[src/rtl/ov7670_config_sequencer_pkg.sv]
// Shared types and constants for the OV7670 configuration sequencer.
// Holds the FSM state enum, default table markers and entry field helpers.
package ov7670_cfg_pkg;

  localparam int DEF_REG_W   = 8;
  localparam int DEF_VAL_W   = 8;
  localparam int DEF_ENTRY_W = DEF_REG_W + DEF_VAL_W;

  localparam logic [DEF_ENTRY_W-1:0] DEF_END_MARK   = 16'hFFFF;
  localparam logic [DEF_ENTRY_W-1:0] DEF_DELAY_MARK = 16'hFFF0;

  typedef enum logic [2:0] {
    ST_IDLE      = 3'd0,
    ST_FETCH     = 3'd1,
    ST_DECODE    = 3'd2,
    ST_SEND      = 3'd3,
    ST_WAIT_DONE = 3'd4,
    ST_DELAY     = 3'd5,
    ST_DONE      = 3'd6,
    ST_ERROR     = 3'd7
  } cfg_state_t;

  // Field helpers for the default 8/8 entry layout {register, value}.
  function automatic logic [DEF_REG_W-1:0] entry_reg(input logic [DEF_ENTRY_W-1:0] e);
    return e[DEF_ENTRY_W-1:DEF_VAL_W];
  endfunction

  function automatic logic [DEF_VAL_W-1:0] entry_val(input logic [DEF_ENTRY_W-1:0] e);
    return e[DEF_VAL_W-1:0];
  endfunction

  function automatic logic [DEF_ENTRY_W-1:0] make_entry(input logic [DEF_REG_W-1:0] r,
                                                        input logic [DEF_VAL_W-1:0] v);
    return {r, v};
  endfunction

endpackage

[src/rtl/ov7670_config_sequencer_if.sv]
// SCCB write-request channel between the config sequencer and the SCCB master.
// req_valid/req_ready: a request transfers on a clock edge where both are high;
// once req_valid rises, it and req_reg/req_data stay stable until that transfer.
// wr_done pulses once per transferred request; wr_nack qualifies that pulse.
interface ov7670_config_sequencer_if #(
  parameter int REG_W = 8,
  parameter int VAL_W = 8
) ();

  logic             req_valid;
  logic             req_ready;
  logic [REG_W-1:0] req_reg;
  logic [VAL_W-1:0] req_data;
  logic             wr_done;
  logic             wr_nack;

  modport master (
    output req_valid, req_reg, req_data,
    input  req_ready, wr_done, wr_nack
  );

  modport slave (
    input  req_valid, req_reg, req_data,
    output req_ready, wr_done, wr_nack
  );

endinterface

[src/rtl/cfg_delay_timer.sv]
// Down-counter for DELAY table entries: load starts a CYCLES-long dwell and
// expired is high on the last cycle of that dwell while en is asserted.
module cfg_delay_timer #(
  parameter int CYCLES = 250000
) (
  input  logic clk,
  input  logic rst_n,
  input  logic load,
  input  logic en,
  output logic expired
);

  localparam int CNT_W = (CYCLES > 1) ? $clog2(CYCLES) : 1;
  localparam logic [CNT_W-1:0] LOAD_VAL = CNT_W'(CYCLES - 1);

  logic [CNT_W-1:0] count;

  always_ff @(posedge clk or negedge rst_n) begin
    if (!rst_n) begin
      count <= '0;
    end else if (load) begin
      count <= LOAD_VAL;
    end else if (en && (count != '0)) begin
      count <= count - CNT_W'(1);
    end
  end

  assign expired = en && (count == '0);

endmodule

[src/rtl/ov7670_config_sequencer.sv]
// Walks an external registered config ROM and issues one SCCB write per entry,
// honouring END/DELAY markers, NACK retries and a sticky done/err status.
module ov7670_config_sequencer
  import ov7670_cfg_pkg::*;
#(
  parameter int                         ADDR_W       = 8,
  parameter int                         REG_W        = 8,
  parameter int                         VAL_W        = 8,
  parameter logic [REG_W+VAL_W-1:0]     END_MARK     = DEF_END_MARK,
  parameter logic [REG_W+VAL_W-1:0]     DELAY_MARK   = DEF_DELAY_MARK,
  parameter int                         DELAY_CYCLES = 250000,
  parameter int                         MAX_RETRY    = 3
) (
  input  logic                   clk,
  input  logic                   rst_n,
  input  logic                   start,
  output logic [ADDR_W-1:0]      rom_addr,
  input  logic [REG_W+VAL_W-1:0] rom_data,
  ov7670_config_sequencer_if.master sccb,
  output logic                   busy,
  output logic                   done,
  output logic                   err,
  output logic [ADDR_W:0]        wr_count,
  output cfg_state_t             fsm_state
);

  localparam int ENTRY_W = REG_W + VAL_W;
  localparam int RETRY_W = (MAX_RETRY > 0) ? $clog2(MAX_RETRY + 1) : 1;
  localparam logic [RETRY_W-1:0] RETRY_LIM = RETRY_W'(MAX_RETRY);
  localparam logic [ADDR_W-1:0]  ADDR_LAST = '1;

  cfg_state_t         state, state_next;
  logic [RETRY_W-1:0] retry;

  logic is_end, is_delay, at_last, retry_left;
  logic start_walk, load_delay, latch_req, wr_ack, wr_retry, advance;
  logic delay_expired;

  assign is_end     = (rom_data == END_MARK);
  assign is_delay   = (rom_data == DELAY_MARK);
  assign at_last    = (rom_addr == ADDR_LAST);
  assign retry_left = (retry < RETRY_LIM);
  assign fsm_state  = state;

  cfg_delay_timer #(
    .CYCLES (DELAY_CYCLES)
  ) u_delay (
    .clk     (clk),
    .rst_n   (rst_n),
    .load    (load_delay),
    .en      (state == ST_DELAY),
    .expired (delay_expired)
  );

  always_ff @(posedge clk or negedge rst_n) begin
    if (!rst_n) begin
      state <= ST_IDLE;
    end else begin
      state <= state_next;
    end
  end

  always_comb begin
    state_next = state;
    case (state)
      ST_IDLE, ST_DONE, ST_ERROR: if (start) state_next = ST_FETCH;
      ST_FETCH:                   state_next = ST_DECODE;
      ST_DECODE: begin
        if (is_end)        state_next = ST_DONE;
        else if (is_delay) state_next = ST_DELAY;
        else               state_next = ST_SEND;
      end
      ST_SEND:                    if (sccb.req_ready) state_next = ST_WAIT_DONE;
      ST_WAIT_DONE: begin
        if (sccb.wr_done) begin
          if (!sccb.wr_nack) state_next = at_last ? ST_DONE : ST_FETCH;
          else if (retry_left) state_next = ST_SEND;
          else                 state_next = ST_ERROR;
        end
      end
      ST_DELAY:                   if (delay_expired) state_next = at_last ? ST_DONE : ST_FETCH;
      default:                    state_next = ST_IDLE;
    endcase
  end

  // Status and req_valid come straight from the registered state, so neither
  // req_ready nor wr_done can reach them combinationally.
  always_comb begin
    busy           = 1'b0;
    done           = 1'b0;
    err            = 1'b0;
    sccb.req_valid = 1'b0;
    start_walk     = 1'b0;
    load_delay     = 1'b0;
    latch_req      = 1'b0;
    wr_ack         = 1'b0;
    wr_retry       = 1'b0;
    advance        = 1'b0;
    case (state)
      ST_IDLE:  start_walk = start;
      ST_DONE: begin
        done       = 1'b1;
        start_walk = start;
      end
      ST_ERROR: begin
        err        = 1'b1;
        start_walk = start;
      end
      ST_FETCH: busy = 1'b1;
      ST_DECODE: begin
        busy       = 1'b1;
        load_delay = !is_end && is_delay;
        latch_req  = !is_end && !is_delay;
      end
      ST_SEND: begin
        busy           = 1'b1;
        sccb.req_valid = 1'b1;
      end
      ST_WAIT_DONE: begin
        busy     = 1'b1;
        wr_ack   = sccb.wr_done && !sccb.wr_nack;
        wr_retry = sccb.wr_done && sccb.wr_nack && retry_left;
        advance  = wr_ack;
      end
      ST_DELAY: begin
        busy    = 1'b1;
        advance = delay_expired;
      end
      default: ;
    endcase
  end

  // The table pointer never wraps: advancing from the last address ends the walk.
  always_ff @(posedge clk or negedge rst_n) begin
    if (!rst_n) begin
      rom_addr      <= '0;
      wr_count      <= '0;
      retry         <= '0;
      sccb.req_reg  <= '0;
      sccb.req_data <= '0;
    end else begin
      if (start_walk) begin
        rom_addr <= '0;
        wr_count <= '0;
        retry    <= '0;
      end
      if (advance && !at_last) begin
        rom_addr <= rom_addr + ADDR_W'(1);
      end
      if (wr_ack) begin
        wr_count <= wr_count + (ADDR_W + 1)'(1);
        retry    <= '0;
      end
      if (wr_retry) begin
        retry <= retry + RETRY_W'(1);
      end
      if (latch_req) begin
        sccb.req_reg  <= rom_data[ENTRY_W-1:VAL_W];
        sccb.req_data <= rom_data[VAL_W-1:0];
      end
    end
  end

endmodule

[src/flat_wrapper.sv]
// flat-port wrapper written by rule: the top's interface ports become plain ports
module ov7670_config_sequencer_flat import ov7670_cfg_pkg::*;
#(
  parameter int                         ADDR_W       = 8,
  parameter int                         REG_W        = 8,
  parameter int                         VAL_W        = 8,
  parameter logic [REG_W+VAL_W-1:0]     END_MARK     = DEF_END_MARK,
  parameter logic [REG_W+VAL_W-1:0]     DELAY_MARK   = DEF_DELAY_MARK,
  parameter int                         DELAY_CYCLES = 250000,
  parameter int                         MAX_RETRY    = 3
)
  (clk, rst_n, start, rom_addr, rom_data, busy, done, err, wr_count, fsm_state, sccb_req_valid, sccb_req_reg, sccb_req_data, sccb_req_ready, sccb_wr_done, sccb_wr_nack);
  ov7670_config_sequencer_if #(.REG_W(REG_W), .VAL_W(VAL_W)) sccb_i ();
  input  logic clk;
  input  logic rst_n;
  input  logic start;
  output logic [ADDR_W-1:0] rom_addr;
  input  logic [REG_W+VAL_W-1:0] rom_data;
  output logic busy;
  output logic done;
  output logic err;
  output logic [ADDR_W:0] wr_count;
  output cfg_state_t fsm_state;
  output wire logic [$bits(sccb_i.req_valid)-1:0] sccb_req_valid;
  output wire logic [$bits(sccb_i.req_reg)-1:0] sccb_req_reg;
  output wire logic [$bits(sccb_i.req_data)-1:0] sccb_req_data;
  input wire logic [$bits(sccb_i.req_ready)-1:0] sccb_req_ready;
  input wire logic [$bits(sccb_i.wr_done)-1:0] sccb_wr_done;
  input wire logic [$bits(sccb_i.wr_nack)-1:0] sccb_wr_nack;
  assign sccb_req_valid = sccb_i.req_valid;
  assign sccb_req_reg = sccb_i.req_reg;
  assign sccb_req_data = sccb_i.req_data;
  assign sccb_i.req_ready = sccb_req_ready;
  assign sccb_i.wr_done = sccb_wr_done;
  assign sccb_i.wr_nack = sccb_wr_nack;
  ov7670_config_sequencer #(.ADDR_W(ADDR_W), .REG_W(REG_W), .VAL_W(VAL_W), .END_MARK(END_MARK), .DELAY_MARK(DELAY_MARK), .DELAY_CYCLES(DELAY_CYCLES), .MAX_RETRY(MAX_RETRY)) u_core (.clk(clk), .rst_n(rst_n), .start(start), .rom_addr(rom_addr), .rom_data(rom_data), .sccb(sccb_i), .busy(busy), .done(done), .err(err), .wr_count(wr_count), .fsm_state(fsm_state));
endmodule
[config.mk]
export PLATFORM = ihp-sg13g2
export DESIGN_NAME = ov7670_config_sequencer_flat
export DESIGN_NICKNAME = d
export VERILOG_FILES = /design/src/rtl/ov7670_config_sequencer_pkg.sv /design/src/rtl/ov7670_config_sequencer_if.sv /design/src/rtl/cfg_delay_timer.sv /design/src/rtl/ov7670_config_sequencer.sv /design/src/flat_wrapper.sv
export SDC_FILE = /design/constraint.sdc
export NUM_CORES = 1
export LEC_CHECK = 0
export ABC_AREA = 1
export BUFFER_PORTS_ARGS = -buffer_cell sg13g2_buf_2
export CORE_MARGIN = 20
export CORE_UTILIZATION = 25
export CTS_BUF_LIST = sg13g2_buf_8 sg13g2_buf_16
export DETAILED_ROUTE_END_ITERATION = 10
export SYNTH_ARGS = -nofsm -noshare
export SYNTH_HDL_FRONTEND = slang
export SYNTH_SLANG_ARGS = --single-unit
[constraint.sdc]
create_clock -name clk -period 1.4 [get_ports clk]
set_input_delay 0.07 -clock clk [delete_from_list [all_inputs] [get_ports clk]]
set_output_delay 0.07 -clock clk [all_outputs]
set_load 0.02 [all_outputs]
# Word-level counts from Yosys, hierarchy flattened
# Index checks and enable logic that the tools add are counted.
# Widths: inputs -> output; s select.
[totals] elab_cells=77 in_bits=22 reg_bits=56 out_inout_bits=40
[classes] n_eq_ne=14 n_lt_le_gt_ge=1 mux=29 reduce_logical=22 addsub=4
[op_table] operator="$mux 18" n=2
[op_table] operator="$eq 16x16->1 const B" n=2
[op_table] operator="$mux 3" n=9
[op_table] operator="$logic_not 18->1" n=1
[op_table] operator="$mux 9" n=2
[op_table] operator="$pmux 3 s6" n=1
[op_table] operator="$reduce_bool 18->1" n=1
[op_table] operator="$sub 18x1->18 const B" n=1
[op_table] operator="$mux 8" n=2
[op_table] operator="$eq 3x3->1 const B" n=4
[op_table] operator="$add 9x1->9 const B" n=1
[op_table] operator="$mux 1" n=9
[op_table] operator="$add 8x1->8 const B" n=1
[op_table] operator="$eq 8x8->1 const B" n=1
[op_table] operator="$logic_and 1x1->1" n=8
[op_table] operator="$eq 3x2->1 const B" n=2
[op_table] operator="$mux 2" n=3
[op_table] operator="$reduce_bool 2->1" n=3
[op_table] operator="$reduce_or 5->1" n=1
[op_table] operator="$logic_not 1->1" n=4
[op_table] operator="$ne 2x1->1 const B" n=2
[op_table] operator="$ne 2x2->1 const B" n=2
[op_table] operator="$reduce_and 4->1" n=1
[op_table] operator="$eq 3x1->1 const B" n=1
[op_table] operator="other kinds (6)" n=6

# Logic depth before layout (Yosys ltp)
# Gate-level depths: netlist of the first run.
[logic_depth] word_depth=6 mapped_depth=11 depth_no_buf=11

# By module
# Synthesis of the first run repeated with hierarchy kept, for this count alone.
[unflattened] hier_cells=352 area_unflattened_um2=5423.2
[modules_own_cells] mod="ov7670_config_sequencer" area_each_um2=3510.8 seq_area_each_um2=1861.6 cells_each=215 n_inst=1
[modules_own_cells] mod="cfg_delay_timer" area_each_um2=1912.4 seq_area_each_um2=881.8 cells_each=137 n_inst=1

# Least setup slack after synthesis of the first run
# No wires, ideal clock.
[synth_path] path_type="reg2reg" start="register u_core.state[1] (netlist: u_core.fsm_state[1])" end="register u_core.wr_count[8]" stages_incl_launch_ff=9 t_required_ns=1.281 period_less_slack_ns=1.254 setup_slack_ns=0.146 n_path_buf=0 t_arrival_ns=1.135 setup_ns=0.119 cell_sequence="dfrbpq_1 inv_4 nand2_1 nand3_1 nor2_1 nor2_1 inv_1 o21ai_1 a21o_1"
[synth_via] elab_chain_len=4 elab_cells_between_ends=9 classes_between="3 x eq/ne; 3 x mux; 3 x reduce/logical"
[synth_rtl] item="from (decl)" line_no="ov7670_config_sequencer.sv:32" rtl="cfg_state_t state, state_next;"
[synth_rtl] item="from (signal assigned)" line_no="ov7670_config_sequencer.sv:59" rtl="state <= state_next;"
[synth_rtl] item="$eq 3x3->1 / $logic_not 3->1 (equally long branches)" line_no="ov7670_config_sequencer.sv:99" rtl="case (state)"
[synth_rtl] item="$reduce_or 3->1 (no source line)"
[synth_rtl] item="$mux 1" line_no="ov7670_config_sequencer.sv:99"
[synth_rtl] item="$reduce_bool 2->1 (no source line)"
[synth_rtl] item="to (signal assigned)" line_no="ov7670_config_sequencer.sv:151" rtl="wr_count <= wr_count + (ADDR_W + 1)'(1);"
[synth_rtl] item="to (decl)" line_no="ov7670_config_sequencer.sv:23" rtl="output logic [ADDR_W:0] wr_count,"
# Several ways; a longest one is shown, not always the timed one.
# A chain may end at the register's enable or synchronous reset.

# Final worst setup path of the first run
[layout_path] start="register u_core.state[2] (netlist: u_core.fsm_state[2])" end="register, netlist name u_core.sccb.req_data[2]"
[layout_via] elab_chain_len=2
[layout_rtl] item="$eq 3x2->1" line_no="ov7670_config_sequencer.sv:99"
[layout_rtl] item="$mux 1" line_no="ov7670_config_sequencer.sv:99"
# No other way between the ends.

==> results by group, run 1 <==
Run status
  • Run status: complete, no violations

Routing
  • Average wire per standard cell: 22.9 um
  • First DRT Iteration DRCs: 104
  • Count of TritonRoute iterations in the first routing pass: 4
  • Vias post-DR: 2477
  • Detailed-routing wirelength on Metal2: 5210 um
  • Total detailed-routing wirelength: 10200 um
  • Drt drc: 0
  • Drt via density: 5.53
  • Total Metal3 wirelength after detailed routing: 4980 um
  • Count of antenna-violating nets left after detailed routing: 0
  • Routed length on Metal4: 51 um

GRT
  • Global routing usage on Metal3: 0.0724
  • Initial antenna violation count: 0
  • Overflow left after global routing: 0
  • Total track usage: 0.0413
  • Number of global-route vias before repair: 2609
  • GRT Metal4 Usage: 0
  • Busiest metal layer after global routing: Metal2
  • Metal2 global-route usage: 0.0953
  • Largest net degree at the start of global routing: 9
  • Wire length of the first global-routing pass: 16000 um

Worst setup path
  • Worst setup path class: reg -> reg
  • Arr. time, crit path: 1.30 ns
  • Worst Setup End Kind: register
  • CP Max Fanout: 6
  • Type of origin of the critical path: register
  • Required arrival time at the worst endpoint: 1.44 ns
  • Worst R2R Start: u_core.fsm_state[2]
  • Worst-case register-to-register setup slack: 0.15 ns
  • Start point of the critical path: u_core.fsm_state[2]
  • Worst reg-to-reg path cell count: 9

Synth
  • Count of warnings emitted by yosys: 1
  • Mean post-synth cell area: 15.1 um^2
  • Post-Synthesis Cell Area: 5170 um^2
  • Fraction of synthesized cell area taken by the top area cell type: 0.531
  • Count of distinct cell types in the synthesized netlist: 28
  • Synthesized netlist net count: 364
  • Synth area leaders: sg13g2_dfrbpq_1 (53%), sg13g2_nand2_1 (8.1%), sg13g2_nand3_1 (6.0%)
  • Gate count after technology mapping: 342
  • Top cell type by total area after synthesis: sg13g2_dfrbpq_1
  • Post-synthesis register bit count: 56
  • Proportion of synthesized chip area in sequential cells: 0.531

Clocking
  • Maximum buffer depth of the clock tree: 2
  • Clock insertion delay at the later pin of the skew report: 0.18 ns
  • Register clock-pin slew on the reported worst setup and hold paths: 0.03 ns
  • Total number of clock tree sinks: 56
  • Clock tree from TritonCTS: built
  • Num CTS Buffers: 9
  • Master cell of the clock root buffer: sg13g2_buf_8
  • Clock H-tree levels: 3
  • Number of hold buffers added after cts: 0

Worst hold path
  • Number of cells traversed by the worst hold path: 3
  • Worst hold start: rom_data[11]
  • Hold crit path type: in -> reg

Die
  • Initial cell density of the core: 0.258
  • Tapcells: 0
  • Core outline area: 20100 um^2
  • Number of placed I/O pins: 62
  • Floorplan die area: 33800 um^2
  • Number of cell rows: 37
  • Die height: 184 um
  • DIE WIDTH: 184 um

Power
  • Power density over cell area: 835 nW/um^2
  • Total power draw: 5210 uW
  • Peak supply drop: 12.8 mV
  • Static leakage: 0.888 uW

Place
  • Hpwl dp: 8200 um
  • Final weighted congestion of routability-driven global placement: 0.547
  • Number of input and output port buffers inserted: 61
  • Pre-CTS setup slack: 0.0635 ns

Timing
  • Worst hold-check slack: 0.0928 ns
  • Final critical-path share of the clock period: 0.895
  • Post-route setup TNS: 0 ns
  • Final slew viol count: 0
  • Worst-case clock skew: 0.00403 ns
  • Setup-failing EPs final: 0
  • Max transition margin: 0.894
  • Final period demand of the worst path: 1.25 ns
  • Final critical-path setup slack: 0.147 ns
  • Maximum clock rate: 0.798 GHz
  • Worst-Margin Slew: 0.265 ns
  • Endpoints failing hold: 0
  • Max-fanout violation count: 0

Finish
  • Flip-flop count of the largest register after layout: 18
  • Area Overhead vs Synth: 20.7%
  • Registers with the most flip-flops: u_core.u_delay.count: 18 flops, u_core.wr_count: 9 flops
  • Antenna diode instance count: 0
  • Share of post-route cells with drive strength above 1: 0.217
  • Most flop-heavy register: u_core.u_delay.count
  • Layout Nets: 472

Job
  • Max-cap violations: 0
[logic make-up (layout without fill, tap and decap cells)]
group / count (synthesis) / count (layout) / synth area share
xor gates and xnor gates: 11 / 11 / 0.0309
buffers and inverters: 53 / 159 / 0.0593
DFF: 56 / 56 / 0.531
and+or+nand+nor: 168 / 168 / 0.270
AOI/OAI and AO/OA: 48 / 48 / 0.0884
muxes: 6 / 6 / 0.0211
[worst paths after layout]
path                                            endpoint
worst max-delay path             u_core.sccb.req_data[2]
worst min-delay path              u_core.sccb.req_reg[3]
worst max register to register   u_core.sccb.req_data[2]
worst min register to register    u_core.sccb.req_reg[0]
max in group asynchronous       u_core.u_delay.count[13]
min in group asynchronous             u_core.rom_addr[4]
[cells in the final DEF, fill, tap and decap left out]
cell type        synthesis  layout
sg13g2_a21o_1            2       2
sg13g2_a21oi_1          11      11
sg13g2_a21oi_2           1       1
sg13g2_a221oi_1          1       1
sg13g2_a22oi_1           2       2
sg13g2_and2_1            1       1
sg13g2_buf_1             2      33
sg13g2_buf_2             1      65
sg13g2_buf_4             0       1
sg13g2_buf_8             0      10
sg13g2_dfrbpq_1         56      55
sg13g2_dfrbpq_2          0       1
sg13g2_inv_1            46      46
sg13g2_inv_2             3       3
sg13g2_inv_4             1       1
sg13g2_mux2_1            6       6
sg13g2_nand2_1          58      57
sg13g2_nand2_2           6       7
sg13g2_nand2b_1         10      10
sg13g2_nand3_1          34      34
sg13g2_nand3b_1          2       2
sg13g2_nand4_1           1       1
sg13g2_nor2_1           34      33
sg13g2_nor2_2            4       5
sg13g2_nor2b_1           4       3
sg13g2_nor2b_2           1       2
sg13g2_nor3_1           12      12
sg13g2_nor3_2            1       1
sg13g2_o21ai_1          31      31
sg13g2_xnor2_1           9       9
sg13g2_xor2_1            2       2
[cell type report]
| cell class | instances | area, um^2 |
|---|---|---|
| multi-input combinational | 233 | 2130 |
| clock buffer | 9 | 212 |
| timing repair buffer | 100 | 867 |
| fill | 1369 | 13800 |
| inverter | 50 | 283 |
| sequential | 56 | 2750 |
[power breakdown]
group	internal (uW)	total [uW]	switching, uW
Clock	473	845	371
Sequential	2740	2940	194
Combinational	575	1430	858
Total	3790	5210	1420
[cell usage after synthesis]
master           instances
sg13g2_nand2_1          58
sg13g2_dfrbpq_1         56
sg13g2_inv_1            46
sg13g2_nand3_1          34
sg13g2_nor2_1           34
sg13g2_o21ai_1          31
sg13g2_nor3_1           12
sg13g2_a21oi_1          11
sg13g2_nand2b_1         10
sg13g2_xnor2_1           9
sg13g2_mux2_1            6
sg13g2_nand2_2           6
sg13g2_nor2_2            4
sg13g2_nor2b_1           4
sg13g2_inv_2             3
sg13g2_a21o_1            2
sg13g2_a22oi_1           2
sg13g2_buf_1             2
sg13g2_nand3b_1          2
sg13g2_xor2_1            2
sg13g2_a21oi_2           1
sg13g2_a221oi_1          1
sg13g2_and2_1            1
sg13g2_buf_2             1
sg13g2_inv_4             1
sg13g2_nand4_1           1
sg13g2_nor2b_2           1
sg13g2_nor3_2            1
[critical path: stages, from the launching register on]
cell and delay (ns):
sg13g2_dfrbpq_1 0.20, sg13g2_inv_1 0.08, sg13g2_nand2_1 0.11, sg13g2_nor2_1 0.10, sg13g2_inv_1 0.07, sg13g2_nor2_1 0.12
sg13g2_nand2_2 0.09, sg13g2_buf_1 0.12, sg13g2_buf_1 0.13, sg13g2_o21ai_1 0.10
[what timing repair did]
| action | CTS | global route |
|---|---|---|
| setup endpoints to repair | 0 | 27 |
| setup buffers | 0 | 10 |
| gates resized for setup | 0 | 4 |
[per-stage QoR]
| step | util | cell area [um^2] | instances |
|---|---|---|---|
| finish | 0.311 | 6240 | 448 |
| global route | 0.311 | 6240 | 448 |
| CTS | 0.306 | 6150 | 438 |
| detailed placement | 0.296 | 5930 | 429 |
| global placement | 0.296 | 5930 | 429 |
| floorplan | - | 5170 | 342 |
[layer usage]
layer   part of all wire  up-vias
Metal5                 0        -
Metal4            0.0050        0
Metal2              0.51     1099
Metal1                 -     1365
Metal3              0.49       13
(Power assumes the default switching activity.)
==> inputs of run 2 (changes only) <==
--- a/config.mk
+++ b/config.mk
@@ -11,6 +11,7 @@
 export CORE_UTILIZATION = 25
 export CTS_BUF_LIST = sg13g2_buf_8 sg13g2_buf_16
 export DETAILED_ROUTE_END_ITERATION = 10
+export RECOVER_POWER = 25
 export SYNTH_ARGS = -nofsm -noshare
 export SYNTH_HDL_FRONTEND = slang
 export SYNTH_SLANG_ARGS = --single-unit
==> constraint.sdc (replaced) <==
create_clock -name clk -period 1.3 [get_ports clk]
set_input_delay 0.065 -clock clk [delete_from_list [all_inputs] [get_ports clk]]
set_output_delay 0.065 -clock clk [all_outputs]
set_load 0.02 [all_outputs]
==> run 2 against run 1 <==
Clock-buffer cell count is the same. Power grew 10%. Largest power group unchanged. Routed wire length grew 5.4%. Critical path depth grew 3. Critical path type unchanged.
==> results by group, run 2 (synthesized netlist as in run 1, its figures left out) <==
Worst hold path
  • Worst hold start: rom_data[3]
  • Number of cells traversed by the worst hold path: 3
  • Hold crit path type: in -> reg

Place
  • Number of input and output port buffers inserted: 61
  • Hpwl dp: 8530 um
  • Pre-CTS setup slack: -0.0473 ns
  • Final weighted congestion of routability-driven global placement: 0.547

Power
  • Switching portion of total power: 0.277
  • Flop pwr share: 0.551
  • Peak supply drop: 17.5 mV
  • Power density over cell area: 894 nW/um^2
  • Internal power consumption: 4170 uW
  • Static leakage: 0.877 uW
  • Share of power burned in the clock network: 0.158
  • Total net switching power: 1590 uW
  • Combinational group share of total power: 0.291
  • Total power draw: 5760 uW

Die
  • Core outline area: 20100 um^2
  • Floorplan die area: 33800 um^2
  • DIE WIDTH: 184 um
  • Initial cell density of the core: 0.258
  • Tapcells: 0
  • Number of cell rows: 37
  • Number of placed I/O pins: 62
  • Die height: 184 um

Clocking
  • Master cell of the clock root buffer: sg13g2_buf_8
  • Register clock-pin slew on the reported worst setup and hold paths: 0.03 ns
  • Total number of clock tree sinks: 56
  • Clock H-tree levels: 3
  • Clock insertion delay at the later pin of the skew report: 0.18 ns
  • Number of hold buffers added after cts: 0
  • Num CTS Buffers: 9
  • Clock tree from TritonCTS: built
  • Maximum buffer depth of the clock tree: 2

Routing
  • Drt via density: 5.53
  • Count of TritonRoute iterations in the first routing pass: 4
  • Drt drc: 0
  • First DRT Iteration DRCs: 104
  • Vias post-DR: 2594
  • Total detailed-routing wirelength: 10800 um
  • Count of antenna-violating nets left after detailed routing: 0
  • Average wire per standard cell: 23.0 um

Worst setup path
  • Family of cells with the greatest summed delay on the critical path: buffers and inverters
  • Worst path most repeated cell: sg13g2_buf_1
  • Count of cell instances traversed by the critical path: 12
  • Number of buffer and inverter stages on the critical path: 8
  • CP Max Fanout: 2
  • Worst reg-to-reg path cell count: 12
  • Arr. time, crit path: 1.31 ns
  • Worst-case register-to-register setup slack: 0.05 ns
  • Worst Setup End Kind: register
  • Delay of the slowest cell on the worst path: 0.19 ns
  • Worst setup path class: reg -> reg
  • Cell-by-cell trace of the critical path: nand3_1 -> buf_1 -> buf_1 -> buf_1 -> buf_1 -> buf_1 -> buf_1 -> buf_1 -> buf_1 -> xnor2_1 -> nand3_1 -> nand2_1
  • Worst R2R Start: u_core.rom_addr[1]
  • Type of origin of the critical path: register
  • Start point of the critical path: u_core.rom_addr[1]
  • Slowest library cell on the worst path: sg13g2_dfrbpq_1
  • Required arrival time at the worst endpoint: 1.36 ns

Job
  • Max-cap violations: 0

Timing
  • Maximum clock rate: 0.798 GHz
  • Setup-failing EPs final: 0
  • Endpoints failing hold: 0
  • Worst-Margin Slew: 0.234 ns
  • Max transition margin: 0.907
  • Setup repair after global routing missed its margin: true
  • Final period demand of the worst path: 1.25 ns
  • Final critical-path share of the clock period: 0.964
  • Worst-case clock skew: 0.00239 ns
  • Max-fanout violation count: 0
  • Final critical-path setup slack: 0.0468 ns
  • Final slew viol count: 0

GRT
  • GRT Metal4 Usage: 0
  • Total track usage: 0.0430
  • Overflow left after global routing: 0
  • Busiest metal layer after global routing: Metal2
  • Number of global-route vias before repair: 2744
  • Initial antenna violation count: 0
  • Global routing usage on Metal3: 0.0756
  • Largest net degree at the start of global routing: 9
  • Wire length of the first global-routing pass: 16700 um
  • Metal2 global-route usage: 0.0989

Finish
  • Most flop-heavy register: u_core.u_delay.count
  • Area Overhead vs Synth: 24.5%
  • Most frequent cells in the layout: sg13g2_buf_2 (66), sg13g2_buf_1 (55), sg13g2_nand2_1 (52), sg13g2_dfrbpq_1 (48), sg13g2_inv_1 (45)
  • Registers with the most flip-flops: u_core.u_delay.count: 18 flops, u_core.wr_count: 9 flops
  • Layout Nets: 493
  • Flip-flop count of the largest register after layout: 18
  • Most frequent standard cell in the layout excluding fill and tap cells: sg13g2_buf_2
  • Antenna diode instance count: 0
  • Share of post-route cells with drive strength above 1: 0.249

Run status
  • Run status: complete, no violations
[run 2: changes by cell type in the layout (fill, tap and decap cells not counted), moves of 6 or more]
cell	delta
sg13g2_dfrbpq_2	+7
sg13g2_nor2_2	+6
sg13g2_nor2_1	-6
sg13g2_dfrbpq_1	-7
sg13g2_buf_1	+22
[run 2: tightest hold or removal path, stage by stage]
cell and delay [ns]:
sg13g2_buf_2 0.06, sg13g2_inv_1 0.04, sg13g2_o21ai_1 0.06
[run 2: power groups by stage]
stage                     Combinational [uW]  Sequential [uW]  Clock (uW)
after floorplan                          772             3320           0
after global placement                  1570             3150           0
after detailed placement                1600             3170           0
after CTS                               1610             3150         944
after global routing                    1840             3200         994
final                                   1670             3170         913
[run 2: final timing paths]
| kind | to |
|---|---|
| min | u_core.sccb.req_data[3] |
| max | u_core.rom_addr[3] |
| max reg2reg | u_core.rom_addr[3] |
| max in group asynchronous | u_core.sccb.req_data[6] |
| min reg2reg | u_core.sccb.req_data[1] |
| min in group asynchronous | u_core.rom_addr[4] |
[run 2: cell type report]
type	instances	area [um^2]
fillers	1354	13600
flip-flops and latches	56	2760
multi-input cells	233	2190
repair buffers	121	998
inverters	50	285
clock buffers	9	212
[run 2: metal layers]
layer	vias to the layer above	wire (um)
Metal1	1408	-
Metal2	1150	5390
Metal3	36	5180
Metal4	0	227
Metal5	-	0
[run 2: repair_timing]
| item | 4_1_cts | 5_1_grt |
|---|---|---|
| setup buffers | 0 | 17 |
| setup endpoints to repair | 11 | 48 |
| gates resized for setup | 2 | 25 |
| pin swaps | 0 | 6 |
[run 2: stage by stage]
| step | cells | util | hold WS (ns) | TNS (ns) | instance area, um^2 |
|---|---|---|---|---|---|
| floorplan | 342 | - | 0.162 | 0 | 5170 |
| global placement | 443 | 0.300 | 0.264 | 0 | 6020 |
| detailed placement | 443 | 0.300 | 0.268 | -0.170 | 6020 |
| CTS | 452 | 0.311 | 0.0724 | 0 | 6240 |
| global route | 469 | 0.321 | 0.0807 | -0.157 | 6440 |
| finish | 469 | 0.321 | 0.0877 | 0 | 6440 |
==> inputs of run 3 (changes only) <==
--- a/config.mk
+++ b/config.mk
@@ -8,7 +8,7 @@
 export ABC_AREA = 1
 export BUFFER_PORTS_ARGS = -buffer_cell sg13g2_buf_2
 export CORE_MARGIN = 20
-export CORE_UTILIZATION = 25
+export CORE_UTILIZATION = 40
 export CTS_BUF_LIST = sg13g2_buf_8 sg13g2_buf_16
 export DETAILED_ROUTE_END_ITERATION = 10
 export RECOVER_POWER = 25
==> run 3 against run 2 <==
Combinational power fell by 6%. Worst setup slack improved by 0.069 ns. Largest power group unchanged. Critical path type unchanged. Die area fell by 30%.
==> results by group, run 3 (synthesized netlist as in run 1, its figures left out) <==
Timing
  • Worst-case clock skew: 0.00148 ns
  • Worst-Margin Slew: 0.234 ns
  • Max transition margin: 0.907
  • Max-fanout violation count: 0
  • Endpoints failing hold: 0
  • Maximum clock rate: 0.844 GHz
  • Setup repair after global routing missed its margin: true
  • Final period demand of the worst path: 1.18 ns
  • Final slew viol count: 0
  • Setup-failing EPs final: 0
  • Final critical-path share of the clock period: 0.911

Finish
  • Most frequent cells in the layout: sg13g2_buf_2 (67), sg13g2_nand2_1 (55), sg13g2_dfrbpq_1 (54), sg13g2_inv_1 (45), sg13g2_buf_1 (35)
  • Fill cell count: 741
  • Registers with the most flip-flops: u_core.u_delay.count: 18 flops, u_core.wr_count: 9 flops
  • Most frequent standard cell in the layout excluding fill and tap cells: sg13g2_buf_2
  • Most flop-heavy register: u_core.u_delay.count
  • Antenna diode instance count: 0
  • Share of post-route cells with drive strength above 1: 0.238
  • Share of the core filled with cells: 0.505
  • Layout Nets: 474
  • Flip-flop count of the largest register after layout: 18
  • Area Overhead vs Synth: 21.3%

Routing
  • Drt drc: 0
  • Total detailed-routing wirelength: 9800 um
  • First DRT Iteration DRCs: 100
  • Average wire per standard cell: 21.8 um
  • Vias post-DR: 2504
  • Count of TritonRoute iterations in the first routing pass: 4
  • Drt via density: 5.56
  • Count of antenna-violating nets left after detailed routing: 0

Clocking
  • Maximum buffer depth of the clock tree: 2
  • Clock insertion delay at the later pin of the skew report: 0.17 ns
  • Master cell of the clock root buffer: sg13g2_buf_8
  • Num CTS Buffers: 9
  • Clock tree from TritonCTS: built
  • Clock H-tree levels: 3
  • Number of hold buffers added after cts: 0
  • Register clock-pin slew on the reported worst setup and hold paths: 0.03 ns
  • Total number of clock tree sinks: 56

Die
  • Floorplan die area: 23600 um^2
  • Number of placed I/O pins: 62
  • Tapcells: 0
  • Number of cell rows: 29
  • Initial cell density of the core: 0.416
  • Die height: 154 um
  • DIE WIDTH: 154 um
  • Core outline area: 12400 um^2

Power
  • Static leakage: 0.414 uW
  • Total power draw: 5640 uW
  • Peak supply drop: 7.95 mV
  • Power density over cell area: 899 nW/um^2

Worst setup path
  • Arr. time, crit path: 1.23 ns
  • CP Max Fanout: 8
  • Worst R2R Start: u_core.u_delay.count[1]
  • Delay of the slowest cell on the worst path: 0.19 ns
  • Worst path most repeated cell: sg13g2_nand2_2
  • Start point of the critical path: u_core.u_delay.count[1]
  • Type of origin of the critical path: register
  • Worst setup path class: reg -> reg
  • Cell-by-cell trace of the critical path: nor2_2 -> nand2_2 -> nor2_2 -> nand3_1 -> nor2b_2 -> nand2_1 -> nand2_2 -> nand2_2 -> inv_1 -> nor2_1 -> a21oi_1
  • Worst Setup End Kind: register
  • Slowest library cell on the worst path: sg13g2_dfrbpq_1
  • Required arrival time at the worst endpoint: 1.35 ns

Run status
  • Run status: complete, no violations

Job
  • Max-cap violations: 0

Place
  • Final weighted congestion of routability-driven global placement: 0.551
  • Number of input and output port buffers inserted: 61
  • Hpwl dp: 7770 um

Worst hold path
  • Hold crit path type: in -> reg
  • Worst hold start: rom_data[8]

GRT
  • Total track usage: 0.0564
  • Number of global-route vias before repair: 2598
  • Global routing usage on Metal3: 0.0963
  • GRT Metal4 Usage: 0
  • Metal2 global-route usage: 0.134
  • Largest net degree at the start of global routing: 9
  • Busiest metal layer after global routing: Metal2
  • Initial antenna violation count: 0
  • Overflow left after global routing: 0
  • Wire length of the first global-routing pass: 15300 um
[run 3: cell types whose count changed in the layout (fill, tap and decap cells not counted), sizes merged]
| cell | delta |
|---|---|
| buf | -19 |
[run 3: final cells by class]
type                    count  area [um^2]  share of cell area
inverters                  50          285              0.0454
flip-flops and latches     56         2750               0.438
repair buffers            102          862               0.137
clock buffers               9          212              0.0339
multi-input cells         233         2160               0.345
[run 3: path summary, 6_finish.rpt]
kind	to	slack (ns)	cells after the start
max	u_core.fsm_state[2]	0.12	11
min	u_core.sccb.req_reg[0]	0.08	3
max reg2reg	u_core.fsm_state[2]	0.12	11
min reg2reg	u_core.u_delay.count[16]	0.29	2
max in group asynchronous	u_core.sccb.req_reg[4]	0.54	3
min in group asynchronous	u_core.rom_addr[0]	0.21	1
[run 3: where the power goes]
group          switching, uW  total (uW)  internal [uW]
sequential               203        3160           2960
combinational            932        1570            642
clock                    397         907            510
total                   1530        5640           4110
[run 3: repair_timing]
item | in CTS | in global routing
setup buffers | 0 | 9
endpoints found under the setup margin | 0 | 44
resized for setup | 0 | 16
[run 3: worst max-delay path: cells and delay by family (launching register included)]
family | cells | cell delay, ns
buffers and inverters | 1 | 0.06
and+or+nand+nor | 9 | 0.74
AOI/OAI and AO/OA | 1 | 0.07
DFF | 1 | 0.19
[run 3: per-layer routing]
layer | part of all wire | vias to the layer above | routed length (um)
Metal2 | 0.51 | 1104 | 5040
Metal3 | 0.47 | 33 | 4590
Metal1 | - | 1367 | -
Metal4 | 0.017 | 0 | 166
Metal5 | 0 | - | 0
[run 3: stage by stage]
step | cell area, um^2 | TNS [ns] | instances | hold WS [ns] | setup slack [ns]
final | 6270 | 0 | 450 | 0.0824 | 0.116
after global routing | 6270 | -0.0575 | 450 | 0.0763 | -0.0258
after CTS | 6170 | 0 | 441 | 0.0713 | 0.0269
after detailed placement | 5960 | 0 | 432 | 0.260 | 0.0417
after global placement | 5960 | 0 | 432 | 0.257 | 0.0761
after floorplan | 5170 | 0 | 342 | 0.162 | 0.0461
